===== src/rtl/io_port_agent.sv =====
// rtl/io_port_agent.sv - CPU I/O port agent: host->CPU in-FIFO, CPU->host out-FIFO, sticky errors.
// Optional stall FSM (stop_req to datapath) enabled by defining IO_PORT_STALL_EN.
module io_port_agent #(
  parameter int DEPTH = 4
) (
  input  logic        clk,
  input  logic        clr,
  input  logic        host_wr_valid,
  input  logic [31:0] host_wr_data,
  output logic        host_wr_ready,
  output logic [31:0] in_port_data,
  output logic        in_port_avail,
  input  logic        in_port_strb,
  input  logic [31:0] out_port_data,
  input  logic        out_port_strb,
  output logic        host_rd_valid,
  output logic [31:0] host_rd_data,
  input  logic        host_rd_ready,
  output logic        err_underrun,
  output logic        err_overrun,
  input  logic        err_clr,
  output logic        stop_req
);

  localparam int AW = (DEPTH > 1) ? $clog2(DEPTH) : 1;
  localparam int CW = AW + 1;
  localparam logic [CW-1:0] FULL_CNT = CW'(DEPTH);

  logic [31:0]   in_mem_q  [DEPTH];
  logic [31:0]   out_mem_q [DEPTH];

  logic [AW-1:0] in_wr_ptr_q, in_wr_ptr_d, in_rd_ptr_q, in_rd_ptr_d;
  logic [CW-1:0] in_cnt_q, in_cnt_d;
  logic [AW-1:0] out_wr_ptr_q, out_wr_ptr_d, out_rd_ptr_q, out_rd_ptr_d;
  logic [CW-1:0] out_cnt_q, out_cnt_d;
  logic          err_underrun_q, err_underrun_d;
  logic          err_overrun_q, err_overrun_d;

  logic in_empty, in_full, out_empty, out_full;
  logic in_push, in_pop, out_push, out_pop;
  logic underrun_set, overrun_set;

  // Status flags derive from registered occupancy only.
  assign in_empty  = (in_cnt_q == '0);
  assign in_full   = (in_cnt_q == FULL_CNT);
  assign out_empty = (out_cnt_q == '0);
  assign out_full  = (out_cnt_q == FULL_CNT);

  assign host_wr_ready = ~in_full;
  assign in_port_avail = ~in_empty;
  assign host_rd_valid = ~out_empty;
  assign in_port_data  = in_empty  ? 32'h0 : in_mem_q[in_rd_ptr_q];
  assign host_rd_data  = out_empty ? 32'h0 : out_mem_q[out_rd_ptr_q];
  assign err_underrun  = err_underrun_q;
  assign err_overrun   = err_overrun_q;

  // A full in-FIFO refuses a push even with a same-cycle pop, because ready is registered-state based.
  assign in_push  = host_wr_valid & host_wr_ready;
  assign in_pop   = in_port_strb & in_port_avail;
  assign out_push = out_port_strb & ~out_full;
  assign out_pop  = host_rd_valid & host_rd_ready;

`ifdef IO_PORT_STALL_EN
  localparam logic [1:0] ST_RUN      = 2'd0;
  localparam logic [1:0] ST_WAIT_IN  = 2'd1;
  localparam logic [1:0] ST_WAIT_OUT = 2'd2;

  logic [1:0] state_q, state_d;
  logic       stop_req_q, stop_req_d;

  // With stalling, a blocked strobe is re-issued by the datapath, so nothing is ever flagged.
  assign underrun_set = 1'b0;
  assign overrun_set  = 1'b0;
  assign stop_req     = stop_req_q;

  // Stall FSM next state: an empty read takes priority over a full write.
  always_comb begin
    state_d = state_q;
    case (state_q)
      ST_RUN: begin
        if (in_port_strb && in_empty)       state_d = ST_WAIT_IN;
        else if (out_port_strb && out_full) state_d = ST_WAIT_OUT;
      end
      ST_WAIT_IN:  if (!in_empty) state_d = ST_RUN;
      ST_WAIT_OUT: if (!out_full) state_d = ST_RUN;
      default:     state_d = ST_RUN;
    endcase
    stop_req_d = (state_d != ST_RUN);
  end

  // Stall FSM state and registered stop request.
  always_ff @(posedge clk or negedge clr) begin
    if (!clr) begin
      state_q    <= ST_RUN;
      stop_req_q <= 1'b0;
    end else begin
      state_q    <= state_d;
      stop_req_q <= stop_req_d;
    end
  end
`else
  // Without stalling, empty reads and full writes are recorded in the sticky flags.
  assign underrun_set = in_port_strb & in_empty;
  assign overrun_set  = out_port_strb & out_full;
  assign stop_req     = 1'b0;
`endif

  // Pointer, occupancy and sticky-flag next state; err_clr beats a same-cycle set.
  always_comb begin
    in_wr_ptr_d    = in_wr_ptr_q  + AW'(in_push);
    in_rd_ptr_d    = in_rd_ptr_q  + AW'(in_pop);
    in_cnt_d       = in_cnt_q     + CW'(in_push) - CW'(in_pop);
    out_wr_ptr_d   = out_wr_ptr_q + AW'(out_push);
    out_rd_ptr_d   = out_rd_ptr_q + AW'(out_pop);
    out_cnt_d      = out_cnt_q    + CW'(out_push) - CW'(out_pop);
    err_underrun_d = err_underrun_q | underrun_set;
    err_overrun_d  = err_overrun_q  | overrun_set;
    if (err_clr) begin
      err_underrun_d = 1'b0;
      err_overrun_d  = 1'b0;
    end
  end

  // Control state registers; reset empties both FIFOs.
  always_ff @(posedge clk or negedge clr) begin
    if (!clr) begin
      in_wr_ptr_q    <= '0;
      in_rd_ptr_q    <= '0;
      in_cnt_q       <= '0;
      out_wr_ptr_q   <= '0;
      out_rd_ptr_q   <= '0;
      out_cnt_q      <= '0;
      err_underrun_q <= 1'b0;
      err_overrun_q  <= 1'b0;
    end else begin
      in_wr_ptr_q    <= in_wr_ptr_d;
      in_rd_ptr_q    <= in_rd_ptr_d;
      in_cnt_q       <= in_cnt_d;
      out_wr_ptr_q   <= out_wr_ptr_d;
      out_rd_ptr_q   <= out_rd_ptr_d;
      out_cnt_q      <= out_cnt_d;
      err_underrun_q <= err_underrun_d;
      err_overrun_q  <= err_overrun_d;
    end
  end

  // Storage arrays are not reset; the empty flags mask stale contents.
  always_ff @(posedge clk) begin
    if (in_push)  in_mem_q[in_wr_ptr_q]   <= host_wr_data;
    if (out_push) out_mem_q[out_wr_ptr_q] <= out_port_data;
  end

endmodule


===== config.mk =====
export PLATFORM = ihp-sg13g2
export DESIGN_NAME = io_port_agent
export DESIGN_NICKNAME = d
export VERILOG_FILES = /design/src/rtl/io_port_agent.sv
export SDC_FILE = /design/constraint.sdc
export NUM_CORES = 1
export LEC_CHECK = 0
export ABC_AREA = 0
export CAP_MARGIN = 20
export CORE_MARGIN = 20
export CORE_UTILIZATION = 40
export CTS_CLUSTER_DIAMETER = 200
export DETAILED_ROUTE_END_ITERATION = 10
export DONT_BUFFER_PORTS = 1
export PLACE_DENSITY = 0.69
export SLEW_MARGIN = 20
export SYNTH_ARGS = -nofsm -noshare
export SYNTH_HDL_FRONTEND = slang
export SYNTH_SLANG_ARGS = --single-unit

===== constraint.sdc =====
create_clock -name clk -period 1.4 [get_ports clk]
set_input_delay 0.35 -clock clk [delete_from_list [all_inputs] [get_ports clk]]
set_output_delay 0.35 -clock clk [all_outputs]
set_load 0.03 [all_outputs]

After elaboration in Yosys (flattened, before gate mapping)
Memories as Yosys holds them, arrays and structs flattened.
Index checks and enable logic that the tools add are counted.
- memories kept: 2
- flip-flop bits (word level): 16
- input port bits: 71
- output and inout port bits: 70
- word-level logic and storage cells: 42
- memory bits (writable): 256
- memory list (memory ; words ; bits a word ; rd ports ; clocked after Yosys merged registers in ; write ports ; line ; source):
    in_mem_q ; 4 ; 32 ; 1 ; 0 ; 1 ; 29 ; logic [31:0] in_mem_q [DEPTH];
    out_mem_q ; 4 ; 32 ; 1 ; 0 ; 1 ; 30 ; logic [31:0] out_mem_q [DEPTH];
- multiplexer cells: 8
- $add $sub $neg: 8
- eq/ne operators: 2
- reductions and logical operators: 2
- bitwise logic cells: 12
- operators by type and width (kind ; count):
    $mux 32 ; 2
    $add 2x1->2 ; 4
    $add 3x1->3 ; 2
    $and 1x1->1 ; 6
    $eq 3x3->1 const B ; 2
    $logic_not 3->1 ; 2
    $mux 1 ; 6
    $sub 3x1->3 ; 2
    $not 1->1 ; 4
    $or 1x1->1 ; 2

Logic depth before layout (Yosys ltp)
Gate-level depths: netlist of the first run.
- depth after elaboration: 5
- depth in mapped cells: 8
- gate-level depth less buffers: 4

Least setup slack after synthesis of the first run
Ideal clock, no wire load.
- path kind: register to output
- from: register out_rd_ptr_q[0]
- to: output port host_rd_data[22]
- data required time: 1.050 ns
- arrival: 0.972 ns
- cell stages (with the launch flop): 5
- slack: 0.078 ns
- path buffers: 2
- cell sequence: dfrbpq_1 -> buf_2 -> buf_2 -> mux4_1 -> nor2b_1
- cells in the longest elaborated chain, start to end: 2
- RTL lines (item ; line ; source):
    from (decl) ; 34 ; logic [AW-1:0] out_wr_ptr_q, out_wr_ptr_d, out_rd_ptr_q, out_rd_ptr_d;
    from (signal assigned) ; 140 ; out_rd_ptr_q <= out_rd_ptr_d;
    $mem_v2 4x32 ; - ;
    $mux 32 ; 53 ; assign host_rd_data = out_empty ? 32'h0 : out_mem_q[out_rd_ptr_q];
    to (decl) ; 17 ; output logic [31:0] host_rd_data,
Every way passes these cells.

Worst setup path after layout of the first run
- from: register out_rd_ptr_q[0]
- to: output port host_rd_data[14]
Same word-level chain as after synthesis.

==> metrics.md, run 1 <==
| Metric | Value |
|---|---|
| Vias in the first global route | 7,746 |
| Die area | 77,200 µm² |
| Top cell type by total area after synthesis | dfrbpq_1 |
| Antenna viol nets, final | 0 |
| Max Slew Vio Count | 0 |
| Register bit total from synthesis | 272 |
| IO Pins | 141 |
| CP Depth | 5 |
| Main combinational cell family by area after synthesis | multiplexers |
| GPL Wtd Cong | 0.507 |
| Complex-gate fraction of the synthesized area | 0.682% |
| Max-slew headroom | 90.1% |
| CTS H-tree lvls | 3 |
| CP arrival | 1.13 ns |
| Clock Root Buffer | buf_8 |
| Critical-path top delay cell | mux4_1 |
| WL Metal2 | 21,000 µm |
| Least-Margin Pin Slew | 0.248 ns |
| Ys flop type | dfrbpq_1 |
| Buf/Inv on CP | 3 |
| Flip-flop and latch area | 13,300 µm² |
| Critical Path Max Stage Delay | 0.24 ns |
| Synth top area share | 58.9% |
| Max-Cap Viols | 0 |
| Largest net degree at the start of global routing | 17 |
| Failing checks | negative setup slack |
| Setup crit end kind | output port |
| R2R depth | 5 |
| First-pass GRT wire length | 57,800 µm |
| Simple-gate share of the synthesized area | 4.68% |
| Hpwl dp | 28,600 µm |
| First DRT Iteration DRCs | 258 |
| Final net count | 1,282 |
| Clock Skew | 0.00814 ns |
| HP Class | in2reg |
| Crit Path Class | reg2out |
| Cell mode on critical path | buf_16 |
| Crit Path Max Fanout | 7 |
| RSZ-0062 raised after global routing | true |
| Clock slew at reported path FFs | 0.03 ns |
| Peak Freq | 676 MHz |
| Tap Count | 0 |
| Fraction of final layout cells sized beyond drive strength 1 | 23.9% |
| Critical Path, Cell by Cell | buf_16 -> buf_16 -> mux4_1 -> nor2b_2 -> buf_8 |
| Drt pass-1 iters | 4 |
| Starting Density | 40.6% |
| Hold Violations, Final | 0 |
| WHS | 0.101 ns |
| Clock sink count | 272 |
| Avg Cell Area, Syn | 28.1 µm² |
| Mux contribution to synthesized area | 31.7% |
| WP data required | 1.05 ns |
| CTS Buf Count | 43 |
| Top area cells in the synthesized netlist | dfrbpq_1, mux2_1, mux4_1 |
| Routed len/inst | 31.5 µm |
| Ant diodes | 0 |
| Status | finished with violations |
| Die H | 278 µm |
| Synthesized instance count | 805 |
| Metal3 WL | 17,100 µm |
| Area of the multi-input gates | 8740 µm² |
| Synth unique cells | 33 |
| Hold_buf cts | 0 |
| Total GRT Usage | 6.46% |
| CTS tree | done |
| Ys Warns | 1 |
| Final period util | 106% |
| Vias | 6,905 |
| Mapped Area | 22,600 µm² |
| Die outline width | 278 µm |
| Pins over their fanout limit | 0 |
| Worst setup slack after layout | -0.0796 ns |
| DRC errors left | 0 |
| Post-DR vias/cell | 5.68 |
| Fill cell count | 2,848 |
| XOR/XNOR Fraction of Synth Area | 0.513% |
| Drt total wl | 38,300 µm |
| Core Util, Final | 52.5% |
| DR WL Metal4 | 168 µm |
| Setup-failing EPs final | 62 |
| Synthesis-to-layout area growth | 29.3% |
| Seq/Total Area, Yosys | 58.9% |
| Clock latency on the worst-skew pair | 0.30 ns |
| CP top delay family | buffers and inverters |
| Initial antenna violation count | 0 |
| Clock Path Buffers | 3 |
| Core area | 55,700 µm² |
| Hold Crit Depth | 1 |
| Rows | 62 |
| Final Critical Period | 1.48 ns |
| GRT Residual Overflow | 0 |
| Port buffer count | 0 |
| Critical Path Source Type | flip-flop |
-- registers in the layout, summed over array words and instances (netlist names) --
register      flops
out_mem_q       128
in_cnt_q          3
out_cnt_q         3
err_overrun       1
out_rd_ptr_q      2
in_mem_q        128
out_wr_ptr_q      2
err_underrun      1
in_rd_ptr_q       2
in_wr_ptr_q       2
-- metal layers --
metal / vias up / part of all wire, % / track usage [%]
Metal3: 22 / 45 / 10.7
Metal2: 3125 / 55 / 15.7
Metal4: 0 / 0.44 / 0
Metal1: 3758 / - / -
Metal5: - / 0 / 0
-- synthesized netlist by cell type (2+ instances only) --
library cell and number:
and2_1 3, nor3_1 5, inv_1 7, mux2_1 231, and4_1 5, xnor2_1 6, dfrbpq_1 272, buf_8 5
nand2b_1 5, nor2b_1 68, nand3_1 4, a21oi_1 9, o21ai_1 5, nand3b_1 2, xor2_1 2, nand2_1 8
nor2_1 6, buf_1 20, mux2_2 27, buf_2 27, mux4_1 64, buf_4 13
-- final timing paths --
kind,end,slack [ns],start
worst min register to register,out_wr_ptr_q[0],0.31,out_wr_ptr_q[0]
worst max register to register,in_mem_q[3][31],0.13,in_cnt_q[2]
worst max-delay path,host_rd_data[14],-0.08,out_rd_ptr_q[0]
worst min-delay path,err_overrun,0.10,err_clr
max in group asynchronous,in_wr_ptr_q[1],1.23,clr
min in group asynchronous,err_underrun,0.15,clr
-- through the flow --
step / setup slack, ns / cell area, µm² / std cells / TNS [ns]
global placement: 0.0414 / 26200 / 1154 / 0
floorplan: 0.0781 / 24500 / 1060 / 0
detailed placement: 0.0668 / 26200 / 1154 / 0
CTS: -0.123 / 29000 / 1212 / -5.69
global route: -0.172 / 29200 / 1215 / -8.99
finish: -0.0796 / 29200 / 1215 / -3.08
-- cell usage in the layout (no fill, tap or decap), drive strengths merged --
| master | count |
|---|---|
| dfrbpq | 272 |
| mux2 | 258 |
| tiehi | 256 |
| buf | 221 |
| nor2b | 68 |
| mux4 | 64 |
| a21oi | 9 |
| nand2 | 9 |
| inv | 7 |
| nor2 | 7 |
| xnor2 | 6 |
| nor3 | 6 |
| o21ai | 5 |
| and4 | 5 |
| nand2b | 5 |
| nand3 | 4 |
| and2 | 3 |
| xor2 | 2 |
| nand3b | 2 |
| a21o | 1 |
| a221oi | 1 |
| or4 | 1 |
| nor4 | 1 |
| nand4 | 1 |
| tielo | 1 |
-- logic make-up (layout without fill, tap and decap cells) --
family                    after synthesis  count (layout)
AOI/OAI and AO/OA                      16              16
and+or+nand+nor                       112             112
muxes                                 322             322
other                                   2             257
xor gates and xnor gates                8               8
DFF                                   272             272
buffers and inverters                  73             228
-- layout make-up --
type,instances,share of cell area [%]
flip-flops and latches,272,45.6
multi-input cells,458,29.9
repair buffers,172,11.1
clock buffers,49,6.93
tie cells,257,6.38
inverters,7,0.149
-- timing repair --
action | 4_1_cts | 5_1_grt
gates cloned | 0 | 0
endpoints found under the setup margin | 66 | 65
pin swaps | 2 | 2
resized for setup | 115 | 22
setup buffers | 9 | 4
Power of run 1 is left out: the tool's default activity adds up to more than one toggle a clock period on the data nets, which glitch-free logic cannot reach.
==> inputs of run 2 (changes only) <==
--- a/config.mk
+++ b/config.mk
@@ -5,14 +5,14 @@
 export SDC_FILE = /design/constraint.sdc
 export NUM_CORES = 1
 export LEC_CHECK = 0
-export ABC_AREA = 0
+export ABC_AREA = 1
 export CAP_MARGIN = 20
 export CORE_MARGIN = 20
 export CORE_UTILIZATION = 40
 export CTS_CLUSTER_DIAMETER = 200
 export DETAILED_ROUTE_END_ITERATION = 10
 export DONT_BUFFER_PORTS = 1
-export PLACE_DENSITY = 0.69
+export PLACE_DENSITY = 0.68
 export SLEW_MARGIN = 20
 export SYNTH_ARGS = -nofsm -noshare
 export SYNTH_HDL_FRONTEND = slang
==> run 2 against run 1 <==
The flow still finishes with violations (negative setup slack). Synthesized area rose by 4.2%. Flip-flop and latch count did not move. Critical path depth rose by 4. Final area rose by 10%. Fmax fell by 4.2%. Setup slack got worse by 0.064 ns. Register-to-register slack got worse by 0.03 ns. Critical path type unchanged. Critical endpoint is now host_rd_data[27]. Highest routed layer unchanged.
==> metrics.md, run 2 <==
| Metric | Value |
|---|---|
| Synth cell count leaders | o21ai_1, dfrbpq_1, nand2_1 |
| Share of total power in the clock network | 16.7% |
| Placed Instances | 1,911 |
| Clock Skew | 0.00751 ns |
| Max-slew headroom | 89.1% |
| Top area cells in the synthesized netlist | dfrbpq_1, o21ai_1, nand2_1 |
| Worst slack, placed | -0.142 ns |
| Core Util, Final | 55.8% |
| Largest net degree at the start of global routing | 17 |
| Starting Density | 40.8% |
| First DRT Iteration DRCs | 479 |
| Post-DR vias/cell | 5.49 |
| Antenna viol nets, final | 0 |
| Peak Freq | 648 MHz |
| CTS Buf Count | 43 |
| DRC errors left | 0 |
| Top cell type by total area after synthesis | dfrbpq_1 |
| Failing checks | negative setup slack |
| Seq/Total Area, Yosys | 56.5% |
| Synth top area share | 56.5% |
| Clock latency on the worst-skew pair | 0.31 ns |
| Hold Violations, Final | 0 |
| Final net count | 2,052 |
| Crit Path Class | reg2out |
| Synthesis-to-layout area growth | 36.7% |
| Die outline width | 283 µm |
| Tap Count | 0 |
| Non-Filler Instances | 1,985 |
| Core area | 57,700 µm² |
| Register bit total from synthesis | 272 |
| Vias | 10,900 |
| First-pass GRT wire length | 74,600 µm |
| WHS | 0.0983 ns |
| Largest registers | in_mem_q x128, out_mem_q x128 |
| Initial antenna violation count | 0 |
| Cell mode on critical path | buf_8 |
| Rows | 63 |
| Final Critical Period | 1.54 ns |
| Setup-failing EPs final | 64 |
| WP data required | 1.05 ns |
| Max-Cap Viols | 0 |
| Worst reg2reg path startpoint | out_cnt_q[1] |
| Synth unique cells | 22 |
| GPL Wtd Cong | 0.503 |
| Buf/Inv on CP | 6 |
| Least-Margin Pin Slew | 0.273 ns |
| Most frequent cells in the layout | o21ai_1, nand2_1, dfrbpq_1 |
| DR WL Metal4 | 995 µm |
| Final Cell Area | 32,200 µm² |
| Crit path launch | out_rd_ptr_q[0] |
| Metal3 WL | 19,500 µm |
| PwrDens | 1290 nW/µm² |
| Avg Cell Area, Syn | 15.8 µm² |
| Die area | 79,900 µm² |
| Hpwl dp | 35,700 µm |
| Critical-path top delay cell | dfrbpq_2 |
| Hold Startpoint | err_clr |
| Mapped Area | 23,600 µm² |
| Critical Path Source Type | flip-flop |
| Vias in the first global route | 11,200 |
| Fill cell count | 3,025 |
| Hold_buf cts | 0 |
| Clock Root Buffer | buf_8 |
| RSZ-0062 raised after global routing | true |
| Setup crit end kind | output port |
| Worst setup slack after layout | -0.144 ns |
| Synthesized instance count | 1,491 |
| Critical Path, Cell by Cell | inv_4 -> buf_16 -> buf_1 -> buf_8 -> buf_8 -> a21oi_2 -> o21ai_1 -> a21oi_2 -> buf_8 |
| Max Slew Vio Count | 0 |
| Crit Path Max Fanout | 6 |
| HP Class | in2reg |
| Most common cell after layout, fill and taps aside | o21ai_1 |
| Area post-placement | 27,800 µm² |
| CTS H-tree lvls | 3 |
| Ys Warns | 1 |
| Pins over their fanout limit | 0 |
| Critical Path Max Stage Delay | 0.20 ns |
| Status | finished with violations |
| Final period util | 110% |
| CTS tree | done |
| IO Pins | 141 |
| GRT Residual Overflow | 0 |
| Die H | 283 µm |
| CP top delay family | buffers and inverters |
| WL Metal2 | 27,500 µm |
| Cell with the most instances after synthesis | o21ai_1 |
| Internal power | 29.3 mW |
| Flop pwr share | 40.2% |
| Port buffer count | 0 |
| Routed len/inst | 24.2 µm |
| Clock slew at reported path FFs | 0.03 ns |
| Switching share of power | 29.2% |
| Leakage | 1880 nW |
| Clock Path Buffers | 3 |
| Ys flop type | dfrbpq_1 |
| Drt pass-1 iters | 4 |
| Psw | 12.1 mW |
| Ant diodes | 0 |
| Peak VDD IR | 0.0204 V |
| Fraction of final layout cells sized beyond drive strength 1 | 18.9% |
| Comb pwr share | 43.1% |
| Drt total wl | 48,000 µm |
| CP arrival | 1.19 ns |
| Total GRT Usage | 7.73% |
| Clock sink count | 272 |
run 2: kinds of logic after synthesis:
| logic type | share of synthesized area [%] |
|---|---|
| XOR/XNOR | 0.678 |
| other | 0.0616 |
| flip-flops | 56.5 |
| AND/OR/NAND/NOR | 16.9 |
| buffers and inverters | 8.20 |
| AO/OA/AOI/OAI | 17.7 |
run 2: path summary, 6_finish.rpt:
path | slack [ns] | end | depth (start not counted)
setup / recovery | -0.14 | host_rd_data[27] | 9
hold / removal | 0.1 | err_overrun | 1
setup reg to reg | 0.10 | out_mem_q[2][31] | 10
hold reg to reg | 0.28 | out_mem_q[1][5] | 2
max in group asynchronous | 1.22 | in_wr_ptr_q[0] | 0
min in group asynchronous | 0.15 | out_rd_ptr_q[0] | 0
run 2: worst register-to-register path, stage by stage, from the launching register on:
cell	delay [ns]
dfrbpq_1	0.22
nor2_2	0.07
buf_1	0.09
nand2_1	0.05
nand2_2	0.08
inv_2	0.06
nand3_1	0.14
buf_8	0.14
buf_8	0.08
buf_2	0.12
o21ai_1	0.11
run 2: final cells by class:
class / count / area [µm²] / share of cell area, %
multi-input cells: 960 / 8830 / 27.4
inverters: 149 / 853 / 2.65
flip-flops and latches: 272 / 13300 / 41.4
repair buffers: 298 / 5300 / 16.5
clock buffers: 49 / 2030 / 6.29
tie cells: 257 / 1870 / 5.79
run 2: routing by layer:
metal,up-vias,share of wire (%),GRT usage (%)
Metal5,-,0,0
Metal4,0,2.1,0.156
Metal3,159,41,11.7
Metal2,4951,57,20.0
Metal1,5796,-,-
run 2: power by group through the flow:
stage                     combinational [mW]  clock, mW  sequential, mW
final                                   17.8       6.94            16.6
after global routing                    19.2       7.29            16.9
after CTS                               17.3       7.02            16.6
after detailed placement                14.4          0            16.7
after global placement                  14.1          0            16.6
after floorplan                         7.95          0            16.3
run 2: what timing repair did:
| action | in CTS | in global routing |
|---|---|---|
| resized for setup | 259 | 52 |
| pin swaps | 95 | 52 |
| endpoints found under the setup margin | 64 | 113 |
| setup buffers | 18 | 21 |
run 2: metrics by stage:
stage          setup TNS, ns  total power [mW]
2_1_floorplan              0              24.2
3_3_place_gp               0              30.6
3_5_place_dp           -1.50              31.1
4_1_cts                -7.57              41.0
5_1_grt               -11.89              43.4
6_report               -5.50              41.4
No activity file was read; power rests on OpenSTA's default activity.
